This design was run with a modified .lib file in place of the original IHP SG13G2 PDK's. Gate delays, capacitances and power were changed (see the excerpt below), so these are not the results of the original IHP SG13G2. The PDK's .lef, .gds and wire RC files are unchanged.

[src/rtl/booth_seq_mul_ctrl.sv]
// Sequential radix-4 Booth multiplier: a single carry-select adder is reused once per
// recoded multiplier digit, N/2 iterations per product, valid/ready on both sides.

module booth_csa #(
    parameter int W   = 24,
    parameter int BLK = 4
) (
    input  logic [W-1:0] a_i,
    input  logic [W-1:0] b_i,
    input  logic         carry_i,
    output logic [W-1:0] s_o,
    output logic         carry_o
);
    localparam int NB = W / BLK;

    logic [NB:0] c;

    assign c[0] = carry_i;

    for (genvar g = 0; g < NB; g++) begin : g_blk
        logic [BLK:0] r0;
        logic [BLK:0] r1;
        // Both carry-in cases are summed up front; the incoming block carry only selects.
        assign r0 = {1'b0, a_i[g*BLK +: BLK]} + {1'b0, b_i[g*BLK +: BLK]};
        assign r1 = {1'b0, a_i[g*BLK +: BLK]} + {1'b0, b_i[g*BLK +: BLK]} + (BLK+1)'(1);
        assign s_o[g*BLK +: BLK] = c[g] ? r1[BLK-1:0] : r0[BLK-1:0];
        assign c[g+1]            = c[g] ? r1[BLK]     : r0[BLK];
    end

    assign carry_o = c[NB];
endmodule

module booth_seq_mul_ctrl #(
    parameter int N       = 20,
    parameter int sizeRCA = 4
) (
    input  logic           clk,
    input  logic           rst,
    input  logic           in_valid,
    output logic           in_ready,
    input  logic [N-1:0]   A,
    input  logic [N-1:0]   B,
    output logic           out_valid,
    input  logic           out_ready,
    output logic [2*N-1:0] P
);
    localparam int W  = N + 4;
    localparam int AW = 2 * N + 5;
    localparam int CW = $clog2(N / 2) + 1;

    if ((N % 2) != 0) begin : g_bad_n
        $error("booth_seq_mul_ctrl: N must be even");
    end
    if ((W % sizeRCA) != 0) begin : g_bad_rca
        $error("booth_seq_mul_ctrl: N+4 must be a multiple of sizeRCA");
    end

    typedef enum logic [1:0] {IDLE, BUSY, DONE} state_t;

    state_t          state_q, state_d;
    logic [AW-1:0]   acc_q, acc_d, acc_next;
    logic [W-1:0]    mcand_q, mcand_d;
    logic [CW-1:0]   cnt_q, cnt_d;
    logic [2*N-1:0]  p_q, p_d;
    logic            live_q;
    logic [W-1:0]    addend;
    logic            add_cin;
    logic [W-1:0]    csa_sum;
    logic            csa_cout_unused;

    // Booth digit select; negative digits use ~multiple plus carry-in for two's complement.
    always_comb begin
        // NOTE: every combinational output gets a default first so no path infers a latch.
        addend  = '0;
        add_cin = 1'b0;
        unique case (acc_q[2:0])
            3'b001, 3'b010: addend = mcand_q;
            3'b011:         addend = {mcand_q[W-2:0], 1'b0};
            3'b100: begin
                addend  = ~{mcand_q[W-2:0], 1'b0};
                add_cin = 1'b1;
            end
            3'b101, 3'b110: begin
                addend  = ~mcand_q;
                add_cin = 1'b1;
            end
            default: ;
        endcase
    end

    booth_csa #(.W(W), .BLK(sizeRCA)) u_csa (
        .a_i     (acc_q[AW-1:N+1]),
        .b_i     (addend),
        .carry_i (add_cin),
        .s_o     (csa_sum),
        .carry_o (csa_cout_unused)
    );

    // Guard bits above the product keep the arithmetic shift sign-correct.
    assign acc_next = AW'($signed({csa_sum, acc_q[N:0]}) >>> 2);

    always_comb begin
        state_d = state_q;
        acc_d   = acc_q;
        mcand_d = mcand_q;
        cnt_d   = cnt_q;
        p_d     = p_q;
        unique case (state_q)
            IDLE: begin
                if (in_valid && in_ready) begin
                    mcand_d = {{4{A[N-1]}}, A};
                    acc_d   = {{W{1'b0}}, B, 1'b0};
                    cnt_d   = '0;
                    state_d = BUSY;
                end
            end
            BUSY: begin
                acc_d = acc_next;
                cnt_d = cnt_q + CW'(1);
                if (cnt_q == CW'(N / 2 - 1)) begin
                    p_d     = acc_next[2*N:1];
                    state_d = DONE;
                end
            end
            DONE: begin
                if (out_ready) state_d = IDLE;
            end
            default: state_d = IDLE;
        endcase
    end

    // NOTE: sequential state uses non-blocking assignments so all registers update together.
    always_ff @(posedge clk or posedge rst) begin
        if (rst) begin
            state_q <= IDLE;
            acc_q   <= '0;
            mcand_q <= '0;
            cnt_q   <= '0;
            p_q     <= '0;
            live_q  <= 1'b0;
        end else begin
            state_q <= state_d;
            acc_q   <= acc_d;
            mcand_q <= mcand_d;
            cnt_q   <= cnt_d;
            p_q     <= p_d;
            live_q  <= 1'b1;
        end
    end

    // live_q holds in_ready low for the first cycle after reset is released.
    assign in_ready  = live_q && (state_q == IDLE);
    assign out_valid = (state_q == DONE);
    assign P         = p_q;
endmodule

[config.mk]
export PLATFORM = ihp-sg13g2
export DESIGN_NAME = booth_seq_mul_ctrl
export DESIGN_NICKNAME = d
export VERILOG_FILES = /design/src/rtl/booth_seq_mul_ctrl.sv
export SDC_FILE = /design/constraint.sdc
export NUM_CORES = 1
export LEC_CHECK = 0
export BUFFER_PORTS_ARGS = -buffer_cell sg13g2_buf_2
export CAP_MARGIN = 20
export CORE_ASPECT_RATIO = 0.5
export CORE_UTILIZATION = 59
export DETAILED_ROUTE_END_ITERATION = 12
export GPL_TIMING_DRIVEN = 0
export LIB_FILES = /design/modified/sg13g2_stdcell_typ_1p20V_25C.lib
export PLACE_DENSITY = 0.81
export SLEW_MARGIN = 0
export SYNTH_ARGS = -nofsm -noshare
export SYNTH_HDL_FRONTEND = slang
export SYNTH_HIERARCHICAL = 1
export SYNTH_SLANG_ARGS = --single-unit
[constraint.sdc]
create_clock -name clk -period 2.2 [get_ports clk]
set_clock_uncertainty 0.05 [all_clocks]
set_input_delay 0.11 -clock clk [delete_from_list [all_inputs] [get_ports clk]]
set_output_delay 0.11 -clock clk [all_outputs]
set_load 0.01 [all_outputs]
[ihp-sg13g2_excerpts/config.mk]
# From ihp-sg13g2/config.mk (excerpt)
# The design's config.mk overrides what is set with ?=.
export DONT_USE_CELLS += \
sg13g2_lgcp_1 \
sg13g2_sighold \
sg13g2_slgcp_1 \
sg13g2_dfrbp_2
export IO_PLACER_V ?= Metal2
export IO_PLACER_H ?= Metal3
export CORE_MARGIN ?= 17.5
export PLACE_DENSITY ?= 0.65
export MIN_ROUTING_LAYER    ?= Metal2
export MAX_ROUTING_LAYER    ?= Metal5
[ihp-sg13g2_excerpts/tech.lef]
# From ihp-sg13g2/lef/sg13g2_tech.lef (excerpt)
LAYER Metal2
  TYPE ROUTING ;
  DIRECTION VERTICAL ;
  PITCH 0.48 ;
  WIDTH 0.20 ;
END Metal2
LAYER Metal3
  TYPE ROUTING ;
  DIRECTION HORIZONTAL ;
  PITCH 0.42 ;
  WIDTH 0.20 ;
END Metal3
LAYER Metal4
  TYPE ROUTING ;
  DIRECTION VERTICAL ;
  PITCH 0.48 ;
  WIDTH 0.20 ;
END Metal4
LAYER Metal5
  TYPE ROUTING ;
  DIRECTION HORIZONTAL ;
  PITCH 0.42 ;
  WIDTH 0.20 ;
END Metal5
# From ihp-sg13g2/lef/sg13g2_stdcell.lef (excerpt)
SITE CoreSite
  CLASS CORE ;
  SIZE 0.48 BY 3.78 ;
END CoreSite
[ihp-sg13g2_excerpts/setRC.tcl]
# From ihp-sg13g2/setRC.tcl (excerpt)
# kohm/um and pF/um, for estimates until the routed wires are extracted.
set_layer_rc -layer Metal2 -resistance 2.53519E-03 -capacitance 1.69121E-04
set_layer_rc -layer Metal3 -resistance 1.54329E-03 -capacitance 1.82832E-04
set_layer_rc -layer Metal4 -resistance 6.31424E-04 -capacitance 1.66454E-04
set_layer_rc -layer Metal5 -resistance 6.84051E-04 -capacitance 8.57431E-05
set_wire_rc -signal -resistance 2.07259E-03 -capacitance 1.73072E-04
set_wire_rc -clock -resistance 2.48603E-03 -capacitance 1.44812E-04
[ihp-sg13g2_excerpts/modified/cells.lib]
/* modified .lib (not the original values) */
/* Excerpt of the modified library that the flow read. Cells: for some kinds of gate, the type with
   the most total area after synthesis (run 1). Some cells of the worst setup path after synthesis
   (run 1) are included. Delay tables are given for some arcs of that path, cut to the rows and
   columns near its slews and loads. Where several tables fit an arc's edges, the slowest sets its
   delay; tables that set no delay on this path are left out. The other tables are samples, cut to
   their first index points. Everything else is left out. */
/* /design/modified/sg13g2_stdcell_typ_1p20V_25C.lib (modified) */
library (sg13g2_stdcell_typ_1p20V_25C) {
  delay_model : table_lookup;
  capacitive_load_unit (1,pf);
  leakage_power_unit : "1pW";
  time_unit : "1ns";
  voltage_unit : "1V";
  nom_voltage : 1.2;
  power_lut_template (POWER_7x7ds1) {
    variable_1 : input_transition_time;
    variable_2 : total_output_net_capacitance;
  }
  lu_table_template (TIMING_DELAY_7x7ds1) {
    variable_1 : input_net_transition;
    variable_2 : total_output_net_capacitance;
  }
  power_lut_template (passive_POWER_7x1ds1) {
    variable_1 : input_transition_time;
  }
  cell (sg13g2_a21oi_1) {
    area : 9.072;
    cell_leakage_power : 46.9356;
    pin (Y) {
      direction : "output";
      function : "!((A1*A2)+B1)";
      timing () {
        related_pin : "A1";
        timing_sense : negative_unate;
        timing_type : combinational;
        cell_fall (TIMING_DELAY_7x7ds1) {
          index_1 ("0.0186, 0.0966");
          index_2 ("0.001, 0.0234");
          values ( \
            "0.0331692, 0.112793", \
            "0.0576514, 0.148081" \
          );
        }
      }
    }
    pin (A1) {
      direction : "input";
      capacitance : 0.00271253;
      rise_capacitance : 0.00268733;
      fall_capacitance : 0.00273773;
    }
    pin (A2) {
      direction : "input";
      capacitance : 0.00274454;
      rise_capacitance : 0.00278624;
      fall_capacitance : 0.00270284;
    }
    pin (B1) {
      direction : "input";
      capacitance : 0.00259046;
      rise_capacitance : 0.00265392;
      fall_capacitance : 0.00252701;
    }
  }
  cell (sg13g2_and2_1) {
    area : 9.072;
    cell_leakage_power : 61.9245;
    pin (X) {
      direction : "output";
      function : "(A*B)";
      timing () {
        related_pin : "A";
        timing_sense : positive_unate;
        timing_type : combinational;
        cell_rise (TIMING_DELAY_7x7ds1) {
          index_1 ("0.0186, 0.0966, 0.174");
          index_2 ("0.001, 0.0234, 0.039");
          values ( \
            "0.0570158, 0.116171, 0.153755", \
            "0.084699, 0.144691, 0.18221", \
            "0.102865, 0.163568, 0.201281" \
          );
        }
      }
    }
    pin (A) {
      direction : "input";
      capacitance : 0.00254256;
      rise_capacitance : 0.00254437;
      fall_capacitance : 0.00254074;
    }
    pin (B) {
      direction : "input";
      capacitance : 0.00253612;
      rise_capacitance : 0.0025895;
      fall_capacitance : 0.00248274;
    }
  }
  cell (sg13g2_buf_16) {
    area : 45.36;
    cell_leakage_power : 623.426;
    pin (X) {
      direction : "output";
      function : "A";
    }
    pin (A) {
      direction : "input";
      capacitance : 0.0173909;
      rise_capacitance : 0.0176825;
      fall_capacitance : 0.0170993;
    }
  }
  cell (sg13g2_buf_2) {
    area : 9.072;
    pin (X) {
      direction : "output";
      function : "A";
      timing () {
        related_pin : "A";
        timing_sense : positive_unate;
        timing_type : combinational;
        cell_rise (TIMING_DELAY_7x7ds1) {
          index_1 ("0.0186, 0.0966, 0.174");
          index_2 ("0.001, 0.0468, 0.078");
          values ( \
            "0.0319589, 0.0719351, 0.0968812", \
            "0.0532998, 0.0938921, 0.118811", \
            "0.0671078, 0.108545, 0.133501" \
          );
        }
      }
    }
    pin (A) {
      direction : "input";
      capacitance : 0.00267165;
      rise_capacitance : 0.00271626;
      fall_capacitance : 0.00262703;
    }
  }
  cell (sg13g2_dfrbpq_1) {
    area : 48.9888;
    cell_leakage_power : 342.046;
    pin (Q) {
      direction : "output";
      function : "IQ";
      timing () {
        related_pin : "CLK";
        timing_sense : non_unate;
        timing_type : rising_edge;
        cell_rise (TIMING_DELAY_7x7ds1) {
          index_1 ("0.0186, 0.0966, 0.174");
          index_2 ("0.001, 0.0234");
          values ( \
            "0.126613, 0.17946", \
            "0.157045, 0.210359", \
            "0.177837, 0.231053" \
          );
        }
      }
    }
    pin (CLK) {
      direction : "input";
      capacitance : 0.00285277;
      rise_capacitance : 0.00305843;
      fall_capacitance : 0.00261283;
      internal_power () {
        rise_power (passive_POWER_7x1ds1) {
          index_1 ("0.0186, 0.0966, 0.174");
          values ( \
            "0.0145818, 0.0140719, 0.0141067" \
          );
        }
      }
    }
    pin (D) {
      direction : "input";
      capacitance : 0.00146221;
      rise_capacitance : 0.00145182;
      fall_capacitance : 0.00147261;
    }
    pin (RESET_B) {
      direction : "input";
      capacitance : 0.00523926;
      rise_capacitance : 0.00524949;
      fall_capacitance : 0.00523073;
    }
    ff (IQ,IQN) {
      clear : "RESET_B'";
      clocked_on : "CLK";
      next_state : "D";
    }
  }
  cell (sg13g2_inv_1) {
    area : 5.4432;
    cell_leakage_power : 26.4613;
    pin (Y) {
      direction : "output";
      function : "!(A)";
      timing () {
        related_pin : "A";
        timing_sense : negative_unate;
        timing_type : combinational;
        cell_rise (TIMING_DELAY_7x7ds1) {
          index_1 ("0.0186, 0.0966");
          index_2 ("0.001, 0.0234");
          values ( \
            "0.0135727, 0.056032", \
            "0.02629, 0.0840701" \
          );
        }
      }
    }
    pin (A) {
      direction : "input";
      capacitance : 0.00309685;
      rise_capacitance : 0.00315274;
      fall_capacitance : 0.00304097;
    }
  }
  cell (sg13g2_mux2_1) {
    area : 18.144;
    cell_leakage_power : 100.999;
    pin (X) {
      direction : "output";
      function : "(!S*A0)+(S*A1)";
      timing () {
        related_pin : "A1";
        timing_sense : positive_unate;
        timing_type : combinational;
        cell_rise (TIMING_DELAY_7x7ds1) {
          index_1 ("0.0186, 0.0966, 0.174");
          index_2 ("0.001, 0.0234");
          values ( \
            "0.0643602, 0.128048", \
            "0.0929856, 0.158097", \
            "0.112179, 0.179488" \
          );
        }
      }
      internal_power () {
        related_pin : "S";
        rise_power (POWER_7x7ds1) {
          index_1 ("0.0186, 0.0966, 0.174");
          index_2 ("0.001, 0.0234, 0.039");
          values ( \
            "0.0123444, 0.012862, 0.0128994", \
            "0.0122202, 0.0127116, 0.012791", \
            "0.0121778, 0.0125728, 0.0126566" \
          );
        }
      }
    }
    pin (A0) {
      direction : "input";
      capacitance : 0.00216883;
      rise_capacitance : 0.00220195;
      fall_capacitance : 0.0021357;
    }
    pin (A1) {
      direction : "input";
      capacitance : 0.00225;
      rise_capacitance : 0.00228298;
      fall_capacitance : 0.00221701;
    }
    pin (S) {
      direction : "input";
      capacitance : 0.00393924;
      rise_capacitance : 0.00397534;
      fall_capacitance : 0.00390314;
    }
  }
  cell (sg13g2_nand2_1) {
    area : 7.2576;
    cell_leakage_power : 50.3723;
    pin (Y) {
      direction : "output";
      function : "!(A*B)";
    }
    pin (A) {
      direction : "input";
      capacitance : 0.00285707;
      rise_capacitance : 0.00289836;
      fall_capacitance : 0.00281578;
    }
    pin (B) {
      direction : "input";
      capacitance : 0.00294834;
      rise_capacitance : 0.00306507;
      fall_capacitance : 0.0028316;
    }
  }
  cell (sg13g2_nand3_1) {
    area : 9.072;
    pin (Y) {
      direction : "output";
      function : "!(A*B*C)";
      timing () {
        related_pin : "C";
        timing_sense : negative_unate;
        timing_type : combinational;
        cell_fall (TIMING_DELAY_7x7ds1) {
          index_1 ("0.0186, 0.0966");
          index_2 ("0.001, 0.0234");
          values ( \
            "0.0342907, 0.115508", \
            "0.0497357, 0.134258" \
          );
        }
      }
    }
    pin (A) {
      direction : "input";
      capacitance : 0.00285097;
      rise_capacitance : 0.00288658;
      fall_capacitance : 0.00281536;
    }
    pin (B) {
      direction : "input";
      capacitance : 0.0029794;
      rise_capacitance : 0.00308376;
      fall_capacitance : 0.00287503;
    }
    pin (C) {
      direction : "input";
      capacitance : 0.00294938;
      rise_capacitance : 0.00306925;
      fall_capacitance : 0.00282951;
    }
  }
  cell (sg13g2_nor2_1) {
    area : 7.2576;
    cell_leakage_power : 48.9249;
    pin (Y) {
      direction : "output";
      function : "!(A+B)";
    }
    pin (A) {
      direction : "input";
      capacitance : 0.00240214;
      rise_capacitance : 0.00237962;
      fall_capacitance : 0.00242465;
    }
    pin (B) {
      direction : "input";
      capacitance : 0.00230606;
      rise_capacitance : 0.00236429;
      fall_capacitance : 0.00224782;
    }
  }
  cell (sg13g2_nor4_2) {
    area : 21.7728;
    pin (Y) {
      direction : "output";
      function : "!(A+B+C+D)";
      timing () {
        related_pin : "B";
        timing_sense : negative_unate;
        timing_type : combinational;
        cell_rise (TIMING_DELAY_7x7ds1) {
          index_1 ("0.0186, 0.0966, 0.174");
          index_2 ("0.001, 0.0468");
          values ( \
            "0.0851216, 0.304967", \
            "0.105418, 0.326326", \
            "0.118627, 0.343314" \
          );
        }
      }
    }
    pin (A) {
      direction : "input";
      capacitance : 0.00454952;
      rise_capacitance : 0.00449696;
      fall_capacitance : 0.00460207;
    }
    pin (B) {
      direction : "input";
      capacitance : 0.00451656;
      rise_capacitance : 0.00450285;
      fall_capacitance : 0.00453026;
    }
    pin (C) {
      direction : "input";
      capacitance : 0.00448093;
      rise_capacitance : 0.00450312;
      fall_capacitance : 0.00445874;
    }
    pin (D) {
      direction : "input";
      capacitance : 0.00437184;
      rise_capacitance : 0.00451776;
      fall_capacitance : 0.00422592;
    }
  }
  cell (sg13g2_o21ai_1) {
    area : 9.072;
    cell_leakage_power : 65.8528;
    pin (Y) {
      direction : "output";
      function : "!((A1+A2)*B1)";
      timing () {
        related_pin : "B1";
        timing_sense : negative_unate;
        timing_type : combinational;
        when : "(!A1 * A2)";
        cell_rise (TIMING_DELAY_7x7ds1) {
          index_1 ("0.0186, 0.0966");
          index_2 ("0.001, 0.0234, 0.039");
          values ( \
            "0.013892, 0.0550474, 0.08276", \
            "0.0264958, 0.0780457, 0.106361" \
          );
        }
      }
    }
    pin (A1) {
      direction : "input";
      capacitance : 0.00236009;
      rise_capacitance : 0.00242493;
      fall_capacitance : 0.00229524;
    }
    pin (A2) {
      direction : "input";
      capacitance : 0.00233842;
      rise_capacitance : 0.00246928;
      fall_capacitance : 0.00220756;
    }
    pin (B1) {
      direction : "input";
      capacitance : 0.00224674;
      rise_capacitance : 0.00230973;
      fall_capacitance : 0.00218375;
    }
  }
  cell (sg13g2_or3_1) {
    area : 12.7008;
    cell_leakage_power : 87.7846;
    pin (X) {
      direction : "output";
      function : "(A+B+C)";
      timing () {
        related_pin : "B";
        timing_sense : positive_unate;
        timing_type : combinational;
        cell_fall (TIMING_DELAY_7x7ds1) {
          index_1 ("0.0186, 0.0966");
          index_2 ("0.001, 0.0234");
          values ( \
            "0.10761, 0.170599", \
            "0.131268, 0.194483" \
          );
        }
      }
    }
    pin (A) {
      direction : "input";
      capacitance : 0.00243858;
      rise_capacitance : 0.00244852;
      fall_capacitance : 0.00242864;
    }
    pin (B) {
      direction : "input";
      capacitance : 0.00237597;
      rise_capacitance : 0.00241052;
      fall_capacitance : 0.00234143;
    }
    pin (C) {
      direction : "input";
      capacitance : 0.0022589;
      rise_capacitance : 0.00234943;
      fall_capacitance : 0.00216837;
    }
  }
  cell (sg13g2_tiehi) {
    area : 7.2576;
    cell_leakage_power : 30.775;
    pin (L_HI) {
      direction : "output";
      function : "1";
    }
  }
  cell (sg13g2_xor2_1) {
    area : 14.5152;
    cell_leakage_power : 96.1048;
    pin (X) {
      direction : "output";
      function : "(A^B)";
      timing () {
        related_pin : "A";
        timing_sense : non_unate;
        timing_type : combinational;
        cell_rise (TIMING_DELAY_7x7ds1) {
          index_1 ("0.0186, 0.0966");
          index_2 ("0.001, 0.0234, 0.039");
          values ( \
            "0.0552026, 0.179227, 0.264171", \
            "0.0820992, 0.210341, 0.295561" \
          );
        }
      }
      internal_power () {
        related_pin : "B";
        rise_power (POWER_7x7ds1) {
          index_1 ("0.0186, 0.0966");
          index_2 ("0.001, 0.0234, 0.039");
          values ( \
            "0.00883164, 0.00831126, 0.00804222", \
            "0.00796554, 0.00789654, 0.00772272" \
          );
        }
      }
    }
    pin (A) {
      direction : "input";
      capacitance : 0.00448131;
      rise_capacitance : 0.00453465;
      fall_capacitance : 0.00442797;
    }
    pin (B) {
      direction : "input";
      capacitance : 0.00400578;
      rise_capacitance : 0.00406908;
      fall_capacitance : 0.00394247;
    }
  }
}
(results with the modified .lib)
# Cells and area after synthesis (run 1), for the excerpt's cell types

Cells by type:

| library cell     | count | total area (µm²) |
|---|---|---|
| dfrbpq_1         | 111   | 5,437.8 |
| mux2_1           | 103   | 1,868.8 |
| xor2_1           | 43    | 624.2 |
| o21ai_1          | 57    | 517.1 |
| nand2_1          | 68    | 493.5 |
| a21oi_1          | 42    | 381.0 |
| and2_1           | 32    | 290.3 |
| nor2_1           | 31    | 225.0 |
| inv_1            | 35    | 190.5 |
| buf_16           | 4     | 181.4 |
| buf_2            | 11    | 99.8 |
| nand3_1          | 11    | 99.8 |
| or3_1            | 5     | 63.5 |
| nor4_2           | 2     | 43.5 |
| tiehi            | 1     | 7.3 |
| other types (20) | 111   | 1,311.5 |
| total            | 667   | 11,835.0 |

# Worst setup path after synthesis (run 1), arc by arc

OpenSTA, ideal clock, no wires.

Path kind: flip-flop to flip-flop
Launch clock arrival: 0.0000 ns

Arc by arc:

| library cell | arc    | edge in and out | slew at the input (ns) | fanout | load capacitance (pF) | cell delay (ns) |
|---|---|---|---|---|---|---|
| dfrbpq_1     | CLK->Q | rise->rise      | 0.0000                 | 1      | 0.0027                | 0.1234 |
| buf_2        | A->X   | rise->rise      | 0.0192                 | 9      | 0.0348                | 0.0616 |
| buf_2        | A->X   | rise->rise      | 0.0460                 | 10     | 0.0317                | 0.0664 |
| buf_1        | A->X   | rise->rise      | 0.0429                 | 10     | 0.0269                | 0.0773 |
| a21oi_1      | A1->Y  | rise->fall      | 0.0671                 | 1      | 0.0022                | 0.0530 |
| o21ai_1      | A2->Y  | fall->rise      | 0.0358                 | 5      | 0.0147                | 0.0861 |
| a22oi_1      | A2->Y  | rise->fall      | 0.0953                 | 3      | 0.0071                | 0.0888 |
| or3_1        | B->X   | fall->fall      | 0.0662                 | 4      | 0.0106                | 0.1490 |
| a221oi_1     | B2->Y  | fall->rise      | 0.0478                 | 1      | 0.0031                | 0.1148 |
| nand3_1      | C->Y   | rise->fall      | 0.0918                 | 3      | 0.0107                | 0.0853 |
| a21o_1       | A2->X  | fall->fall      | 0.0684                 | 4      | 0.0121                | 0.1282 |
| o21ai_1      | B1->Y  | fall->rise      | 0.0454                 | 3      | 0.0081                | 0.0324 |
| a21o_2       | A1->X  | rise->rise      | 0.0616                 | 3      | 0.0115                | 0.1049 |
| nor3_2       | B->Y   | rise->fall      | 0.0354                 | 1      | 0.0045                | 0.0290 |
| nor4_2       | B->Y   | fall->rise      | 0.0354                 | 2      | 0.0052                | 0.1096 |
| mux2_1       | A1->X  | rise->rise      | 0.0859                 | 1      | 0.0014                | 0.0904 |

Arrival time: 1.4002 ns
Data required time: 2.0550 ns
Path slack: 0.6548 ns

(results with the modified .lib)
==> results of run 1 <==
[how the worst max path moves through the flow]
stage	from	endpoint	slack [ns]	cells after the start
after floorplan	rst	P[0]	0.61	1
after global placement	rst	P[26]	0.14	2
after detailed placement	acc_q[2]	P[35]	0.19	18
after CTS	acc_q[2]	P[35]	0.15	18
after global routing	acc_q[2]	P[35]	0.02	18
final	acc_q[2]	P[35]	0.13	18
[sequential cells by signal, indices dropped and copies added, names as in the netlist]
name     flops
state_q      2
acc_q       43
P           40
live_q       1
mcand_q     20
cnt_q        5
[placed cells by master (no fill, tap or decap), types with 6 or more instances in the layout]
cell type	n
dfrbpq_1	111
and2_1	32
a22oi_1	8
a21oi_1	41
xor2_1	43
nand3_1	11
inv_1	36
buf_2	96
nand2_1	68
mux2_1	103
nor2_1	29
a21o_1	6
buf_16	20
a221oi_1	6
o21ai_1	55
nand2b_1	10
xnor2_1	29
buf_1	58
[metal layers]
layer   global-route usage, %  share of wire (%)
Metal2                  24.64                 53
Metal5                      0               0.15
Metal3                  15.34                 44
Metal4                 0.1864                3.0
[worst max-delay path, cell delays in order, from the launching register on]
cell      delay [ns]
dfrbpq_1        0.13
buf_2           0.04
buf_1           0.11
buf_2           0.07
buf_1           0.09
buf_1           0.06
buf_1           0.08
a21oi_1         0.06
o21ai_1         0.12
xor2_1          0.20
nand4_1         0.13
a221oi_1        0.10
nand3_1         0.12
a21o_1          0.15
o21ai_1         0.05
a21o_2          0.13
nor3_2          0.03
nor4_2          0.15
mux2_1          0.11
[final cells by class]
type / instances / area [um2] / share of cell area (%)
clock buffers: 17 / 749.3 / 5.512
tie cells: 1 / 7.258 / 0.05338
repair buffers: 131 / 1105 / 8.128
plain buffers: 31 / 435.5 / 3.203
inverters: 35 / 190.5 / 1.401
clock inverters: 1 / 5.443 / 0.04004
multi-input cells: 478 / 5665 / 41.67
flip-flops and latches: 111 / 5438 / 40.00
[stage by stage]
stage | setup slack, ns | instances | instance area (um2) | util (%)
2_1_floorplan | 0.6087 | 656 | 11740 | -
3_3_place_gp | 0.1442 | 741 | 12510 | 64.04
3_5_place_dp | 0.1929 | 787 | 12840 | 65.75
4_1_cts | 0.1540 | 805 | 13600 | 69.61
5_1_grt | 0.01951 | 805 | 13600 | 69.61
6_report | 0.1299 | 805 | 13600 | 69.61
==> results.md, run 1 <==
- Tap Cells: 0
- Failing checks: fanout limit
- Initial Util: 60.09%
- Final number of setup-violating endpoints: 0
- H-tree levels: 4
- Total negative slack: 0 ns
- Antenna violations before repair: 0
- Outcome: complete, but fails checks
- First-pass GRT wire length: 35710 um
- Die Y: 134.7 um
- Routed wire length: 22670 um
- Row count: 26
- Hold Crit Class: primary input to register
- Vias/cell: 6.318
- Setup crit start kind: register
- Critical Path AT: 2.09 ns
- Fraction of layout cells with a size suffix above 1: 15.90%
- Fillers: 876
- CTS root buf: buf_8
- Largest net degree at the start of global routing: 17
- Reg clk slew, reported paths: 0.02 ns
- Number of port buffers: 85
- Clk buf depth: 2
- Die Span X: 234.5 um
- Post-CTS setup buffers: 0
- DRT Metal2 WL: 11950 um
- Crit Path Class: register to register
- Syn nets: 700
- Tcrit/Tclk final: 94.10%
- Worst hold slack: 0.04274 ns
- Fmax: 0.4831 GHz
- R2R Path Start: acc_q[2]
- CTS tree: done
- Routed wire per std cell: 28.16 um
- Post-Synthesis Cells: 656
- Final hold vios: 0
- Gr ovfl total: 0
- Crit end category: register
- Final #Nets: 850
- Worst r2r dst: P[35]
- Drt first pass iters: 4
- Hold path start: A[8]
- Post-DP HPWL: 17530 um
- Worst R2R Setup Slack: 0.13 ns
- CORE AREA: 0.01953 mm2
- Max-fanout violation count: 1
- Routed length on Metal3: 9987 um
- Num CTS Buffers: 17
- Area Overhead vs Synth: 15.85%
- ANT nets after route: 0
- Final Wtd Congestion: 0.5259
- Synth Cell Area: 0.01174 mm2
- Antenna cells: 0
- Clk sinks: 111
- Max_slew headroom: 92.08%
- Initial DRC count: 419
- Metal4 routed WL: 691 um
- RSZ-0062 raised after global routing: no
- CP max FO: 8
- Post-layout min period: 2.070 ns
- Syn_area_per_cell: 17.89 um2
- Worst skew pair latency: 0.16 ns
- Post-CTS Hold Buffers: 0
- CP required: 2.22 ns
- Post-CTS sizing: 0
- Hold EP: mcand_q[8]
- Worst Hold Path Cells: 2
- Maxcap violations: 0
- Via count: 5086
- Max Slew Vio Count: 0
- Worst slew pin tran: 0.1985 ns
- GRT Resource Usage Total: 9.756%
- DRC viols: 0
- DIE AREA: 0.03159 mm2
- Ports: 86
- Worst R2R Path Depth: 18
- Ys Warns: 4
- Number of global-route vias before repair: 5275
Power of run 1 is left out: the tool's default activity adds up to more than one toggle a clock period on the data nets, which glitch-free logic cannot reach.
==> run 2: changes to the inputs <==
--- a/config.mk
+++ b/config.mk
@@ -8,6 +8,7 @@
 export BUFFER_PORTS_ARGS = -buffer_cell sg13g2_buf_2
 export CAP_MARGIN = 20
 export CORE_ASPECT_RATIO = 0.5
+export CORE_MARGIN = 17
 export CORE_UTILIZATION = 59
 export DETAILED_ROUTE_END_ITERATION = 12
 export GPL_TIMING_DRIVEN = 0
(results with the modified .lib)
==> run 2 against run 1 <==
The flow still finishes with violations (fanout limit). Via count up 0.14%. Critical endpoint unchanged. Global-route usage down 0.26 points. Register-to-register slack improved by 0.07 ns. Design area about the same. Sequential cell count did not move.
==> results.md, run 2 (same netlist as run 1, synthesis figures left out) <==
- Number of port buffers: 85 (unchanged)
- Crit end category: register (unchanged)
- Worst slew pin tran: 0.2250 ns (was 0.1985 ns)
- CP max FO: 8 (unchanged)
- Drt first pass iters: 4 (unchanged)
- Antenna violations before repair: 0 (unchanged)
- Commonest non-fill, non-tap cell in the layout: dfrbpq_1 (unchanged)
- Row count: 25 (was 26)
- Outcome: complete, but fails checks (unchanged)
- Antenna cells: 0 (unchanged)
- Vias/cell: 6.319 (was 6.318)
- Crit Path Class: register to register (unchanged)
- CP required: 2.21 ns (was 2.22 ns)
- Biggest register: acc_q (unchanged)
- Ports: 86 (unchanged)
- H-tree levels: 4 (unchanged)
- Initial DRC count: 351 (was 419)
- ANT nets after route: 0 (unchanged)
- Worst skew pair latency: 0.16 ns (about the same)
- Post-CTS setup buffers: 0 (unchanged)
- First-pass GRT wire length: 34760 um (was 35710 um)
- Final number of setup-violating endpoints: 0 (unchanged)
- Max Slew Vio Count: 0 (unchanged)
- Via count: 5093 (was 5086)
- Reg clk slew, reported paths: 0.02 ns (about the same)
- Failing checks: fanout limit (unchanged)
- CTS root buf: buf_8 (unchanged)
- Num CTS Buffers: 17 (unchanged)
- Die Span X: 233.5 um (was 234.5 um)
- Post-CTS sizing: 0 (unchanged)
- Maxcap violations: 0 (unchanged)
- Area Overhead vs Synth: 15.91% (was 15.85%)
- Post-layout min period: 1.998 ns (was 2.070 ns)
- Highest-count cells in the layout ignoring fill and taps: dfrbpq_1, mux2_1, buf_2 (unchanged)
- Gr ovfl total: 0 (unchanged)
- Post-CTS Hold Buffers: 0 (unchanged)
- Max_slew headroom: 91.03% (was 92.08%)
- Setup crit start kind: register (unchanged)
- Largest register FFs: 43 (unchanged)
- Clk buf depth: 2 (unchanged)
- Routed wire length: 21690 um (was 22670 um)
- CORE AREA: 0.01878 mm2 (was 0.01953 mm2)
- Hold Crit Class: primary input to register (unchanged)
- Largest net degree at the start of global routing: 17 (unchanged)
- Final hold vios: 0 (unchanged)
- Area taken by multi-input logic gates: 0.005665 mm2 (unchanged)
- DIE AREA: 0.03122 mm2 (was 0.03159 mm2)
- Routed wire per std cell: 26.91 um (was 28.16 um)
- Fmax: 0.5006 GHz (was 0.4831 GHz)
- Fillers: 822 (was 876)
- GRT Resource Usage Total: 9.492% (was 9.756%)
- RSZ-0062 raised after global routing: no (unchanged)
- Worst hold slack: 0.04336 ns (was 0.04274 ns)
- CTS tree: done (unchanged)
- Die Y: 133.7 um (was 134.7 um)
- Final Wtd Congestion: 0.5462 (was 0.5259)
- Post-DP HPWL: 17170 um (was 17530 um)
- Max-fanout violation count: 1 (unchanged)
- Number of global-route vias before repair: 5264 (was 5275)
- Critical Path AT: 2.01 ns (was 2.09 ns)
- Tap Cells: 0 (unchanged)
- Total negative slack: 0 ns (unchanged)
- Initial Util: 62.49% (was 60.09%)
- Clk sinks: 111 (unchanged)
- Tcrit/Tclk final: 90.81% (was 94.10%)
- Fraction of layout cells with a size suffix above 1: 15.88% (was 15.90%)
- Register area: 0.005438 mm2 (unchanged)
- Final #Nets: 851 (was 850)
- DRC viols: 0 (unchanged)
-- run 2: changes by cell type in the layout (fill, tap and decap cells not counted) --
cell / change
buf_1: +1
-- run 2: critical path, cell delays in order, from the launching register on --
cell and delay, ns:
dfrbpq_1 0.13, buf_2 0.04, buf_1 0.09, buf_2 0.07, buf_1 0.09, buf_1 0.06
buf_1 0.09, a21oi_1 0.06, o21ai_1 0.12, xor2_1 0.18, nand4_1 0.10, a221oi_1 0.09
nand3_1 0.12, a21o_1 0.15, o21ai_1 0.05, a21o_2 0.12, nor3_2 0.03, nor4_2 0.13
mux2_1 0.11
-- run 2: layer usage --
layer / global-route usage [%] / routed length (um) / vias up
Metal2: 24.02 / 11300 / 2340
Metal4: 0.3448 / 704 / 0
Metal1: - / - / 2620
Metal3: 14.78 / 9681 / 133
Metal5: 0 / 0 / -
-- run 2: path summary, 6_finish.rpt --
kind	cells after the start	slack [ns]	from	endpoint
max	18	0.20	acc_q[2]	P[35]
min	2	0.04	A[16]	mcand_q[16]
max reg2reg	18	0.20	acc_q[2]	P[35]
min reg2reg	2	0.17	acc_q[31]	acc_q[31]
max in group asynchronous	6	1.61	rst	acc_q[14]
min in group asynchronous	4	0.19	rst	acc_q[41]
-- run 2: layout make-up --
class                      instances  share of cell area, %
buffer                            31                  3.201
clock inverter                     1                0.04002
timing repair buffer             132                  8.177
clock buffer                      17                  5.509
multi-input combinational        478                  41.64
tie                                1                0.05335
inverter                          35                  1.401
sequential                       111                  39.98
-- run 2: per-stage QoR --
stage	worst slack, ns	cells	area (um2)	utilization [%]
after floorplan	0.6087	656	11740	-
after global placement	0.1229	741	12510	66.60
after detailed placement	0.2480	788	12850	68.42
after CTS	0.2341	806	13600	72.43
after global routing	0.04106	806	13600	72.43
final	0.2023	806	13600	72.43
Power of run 2 is left out for the same reason.
==> run 3: changes to the inputs <==
--- a/config.mk
+++ b/config.mk
@@ -5,7 +5,7 @@
 export SDC_FILE = /design/constraint.sdc
 export NUM_CORES = 1
 export LEC_CHECK = 0
-export BUFFER_PORTS_ARGS = -buffer_cell sg13g2_buf_2
+export BUFFER_PORTS_ARGS = -buffer_cell sg13g2_buf_1
 export CAP_MARGIN = 20
 export CORE_ASPECT_RATIO = 0.5
 export CORE_MARGIN = 17
(results with the modified .lib)
==> run 3 against run 2 <==
The run still ends with fanout limit unresolved. Sequential share of layout area grew 0.37 points. Critical path type unchanged. Non-clock buffer count grew 4. Fmax shrank 1.9%. Global-route usage is essentially flat. Count of clock-buffer cells in the layout is the same. Via count grew 0.77%. Final cell count grew 0.50%. Core utilization shrank 0.67 points. Wire length grew 2.3%. Worst setup slack lost 0.039 ns. Die area is the same.
==> results.md, run 3 (same netlist as run 1, synthesis figures left out) <==
- Largest register FFs: 43 (unchanged)
- Gr ovfl total: 0 (unchanged)
- Die Span X: 233.5 um (unchanged)
- Biggest register: acc_q (unchanged)
- Clk sinks: 111 (unchanged)
- CP required: 2.21 ns (about the same)
- Tap Cells: 0 (unchanged)
- Max_slew headroom: 91.22% (was 91.03%)
- First-pass GRT wire length: 34460 um (was 34760 um)
- Final non-filler cell total: 810 (was 806)
- DRT Metal2 WL: 11570 um (was 11300 um)
- Highest-count cells in the layout ignoring fill and taps: buf_1, dfrbpq_1, mux2_1 (was dfrbpq_1, mux2_1, buf_2)
- Register area: 0.005438 mm2 (unchanged)
- Metal4 routed WL: 688 um (was 704 um)
- RSZ-0062 raised after global routing: no (unchanged)
- Crit Path Class: register to register (unchanged)
- GRT Resource Usage Total: 9.523% (was 9.492%)
- Clk buf depth: 2 (unchanged)
- Routed wire per std cell: 27.40 um (was 26.91 um)
- R2R Path Start: acc_q[2] (unchanged)
- ANT nets after route: 0 (unchanged)
- Worst r2r dst: P[35] (unchanged)
- CP max FO: 8 (unchanged)
- CTS root buf: buf_8 (unchanged)
- Final #Nets: 855 (was 851)
- Commonest non-fill, non-tap cell in the layout: buf_1 (was dfrbpq_1)
- Worst slew pin tran: 0.2200 ns (was 0.2250 ns)
- Hold EP: mcand_q[10] (was mcand_q[16])
- Max Slew Vio Count: 0 (unchanged)
- Reg clk slew, reported paths: 0.02 ns (about the same)
- DRC viols: 0 (unchanged)
- Total negative slack: 0 ns (unchanged)
- Hold path start: A[10] (was A[16])
- Die Y: 133.7 um (unchanged)
- Failing checks: fanout limit (unchanged)
- Crit end category: register (unchanged)
- Antenna violations before repair: 0 (unchanged)
- Initial DRC count: 327 (was 351)
- Routed length on Metal3: 9926 um (was 9681 um)
- Setup crit start kind: register (unchanged)
- Post-DP HPWL: 17290 um (was 17170 um)
- H-tree levels: 4 (unchanged)
- Worst R2R Setup Slack: 0.16 ns (was 0.20 ns)
- Antenna cells: 0 (unchanged)
- Area taken by multi-input logic gates: 0.005665 mm2 (unchanged)
- Number of global-route vias before repair: 5174 (was 5264)
- Post-layout min period: 2.037 ns (was 1.998 ns)
- Hold Crit Class: primary input to register (unchanged)
- CTS tree: done (unchanged)
- Outcome: complete, but fails checks (unchanged)
- Post-CTS sizing: 0 (unchanged)
- Worst Hold Path Cells: 2 (unchanged)
- Critical Path AT: 2.05 ns (was 2.01 ns)
- Row count: 25 (unchanged)
- Tcrit/Tclk final: 92.59% (was 90.81%)
- Worst R2R Path Depth: 18 (unchanged)
- Worst skew pair latency: 0.16 ns (about the same)
- Maxcap violations: 0 (unchanged)
- Final number of setup-violating endpoints: 0 (unchanged)
- Area Overhead vs Synth: 14.84% (was 15.91%)
- Ports: 86 (unchanged)
- Via count: 5132 (was 5093)
- Num CTS Buffers: 17 (unchanged)
- Initial Util: 62.49% (unchanged)
- Number of port buffers: 85 (unchanged)
- Fillers: 832 (was 822)
- Largest net degree at the start of global routing: 17 (unchanged)
- Routed wire length: 22200 um (was 21690 um)
- Final hold vios: 0 (unchanged)
- DIE AREA: 0.03122 mm2 (unchanged)
- Vias/cell: 6.336 (was 6.319)
- CORE AREA: 0.01878 mm2 (unchanged)
- Final Wtd Congestion: 0.5458 (was 0.5462)
- Fmax: 0.4909 GHz (was 0.5006 GHz)
- Placed Cells: 789 (was 788)
- Post-CTS Hold Buffers: 0 (unchanged)
- Drt first pass iters: 4 (unchanged)
- Fraction of layout cells with a size suffix above 1: 5.309% (was 15.88%)
- Post-CTS setup buffers: 0 (unchanged)
- Max-fanout violation count: 1 (unchanged)
[run 3: changes by cell type in the layout (fill, tap and decap cells not counted)]
cell   before  now
buf_1      59  148
buf_2      96   11
[run 3: worst max-delay path: stages (launching register included)]
cell and delay (ns):
dfrbpq_1 0.13, buf_2 0.04, buf_1 0.10, buf_2 0.07, buf_1 0.10, buf_1 0.07, buf_1 0.09, a21oi_1 0.06
o21ai_1 0.13, xor2_1 0.18, nand4_1 0.10, a221oi_1 0.09, nand3_1 0.13, a21o_1 0.16, o21ai_1 0.05, a21o_2 0.13
nor3_2 0.03, nor4_2 0.13, mux2_1 0.11
[run 3: per-layer routing]
metal	vias to the layer above	share of wire, %	global-route usage [%]
Metal1	2623	-	-
Metal2	2338	52	24.05
Metal3	168	45	15.10
Metal4	3	3.1	0.04310
Metal5	-	0.027	0
[run 3: worst max-delay path by stage]
| stage | startpoint | to | slack, ns | depth (start not counted) |
|---|---|---|---|---|
| floorplan | rst | P[0] | 0.61 | 1 |
| global route | acc_q[2] | P[35] | 0.005 | 18 |
| global placement | rst | P[26] | 0.12 | 2 |
| detailed placement | acc_q[2] | P[33] | 0.21 | 18 |
| CTS | acc_q[2] | P[33] | 0.18 | 18 |
| finish | acc_q[2] | P[35] | 0.16 | 18 |
[run 3: stage by stage]
| stage | hold slack [ns] | util, % | cell area [um2] | setup slack, ns |
|---|---|---|---|---|
| global route | 0.02863 | 71.77 | 13480 | 0.005044 |
| finish | 0.04212 | 71.77 | 13480 | 0.1629 |
| global placement | 0.1693 | 65.78 | 12350 | 0.1233 |
| detailed placement | 0.1704 | 67.63 | 12700 | 0.2083 |
| CTS | 0.03255 | 71.65 | 13460 | 0.1798 |
| floorplan | 0.1589 | - | 11740 | 0.6087 |
[run 3: final cells by class]
cell class                      instances  share of cell area [%]
Multi-Input combinational cell        478                   42.03
Buffer                                 31                   3.231
Tie cell                                1                 0.05385
Sequential cell                       111                   40.35
Timing Repair Buffer                  136                   7.324
Clock buffer                           17                   5.560
Clock inverter                          1                 0.04039
Inverter                               35                   1.414
Power of run 3 is left out for the same reason.
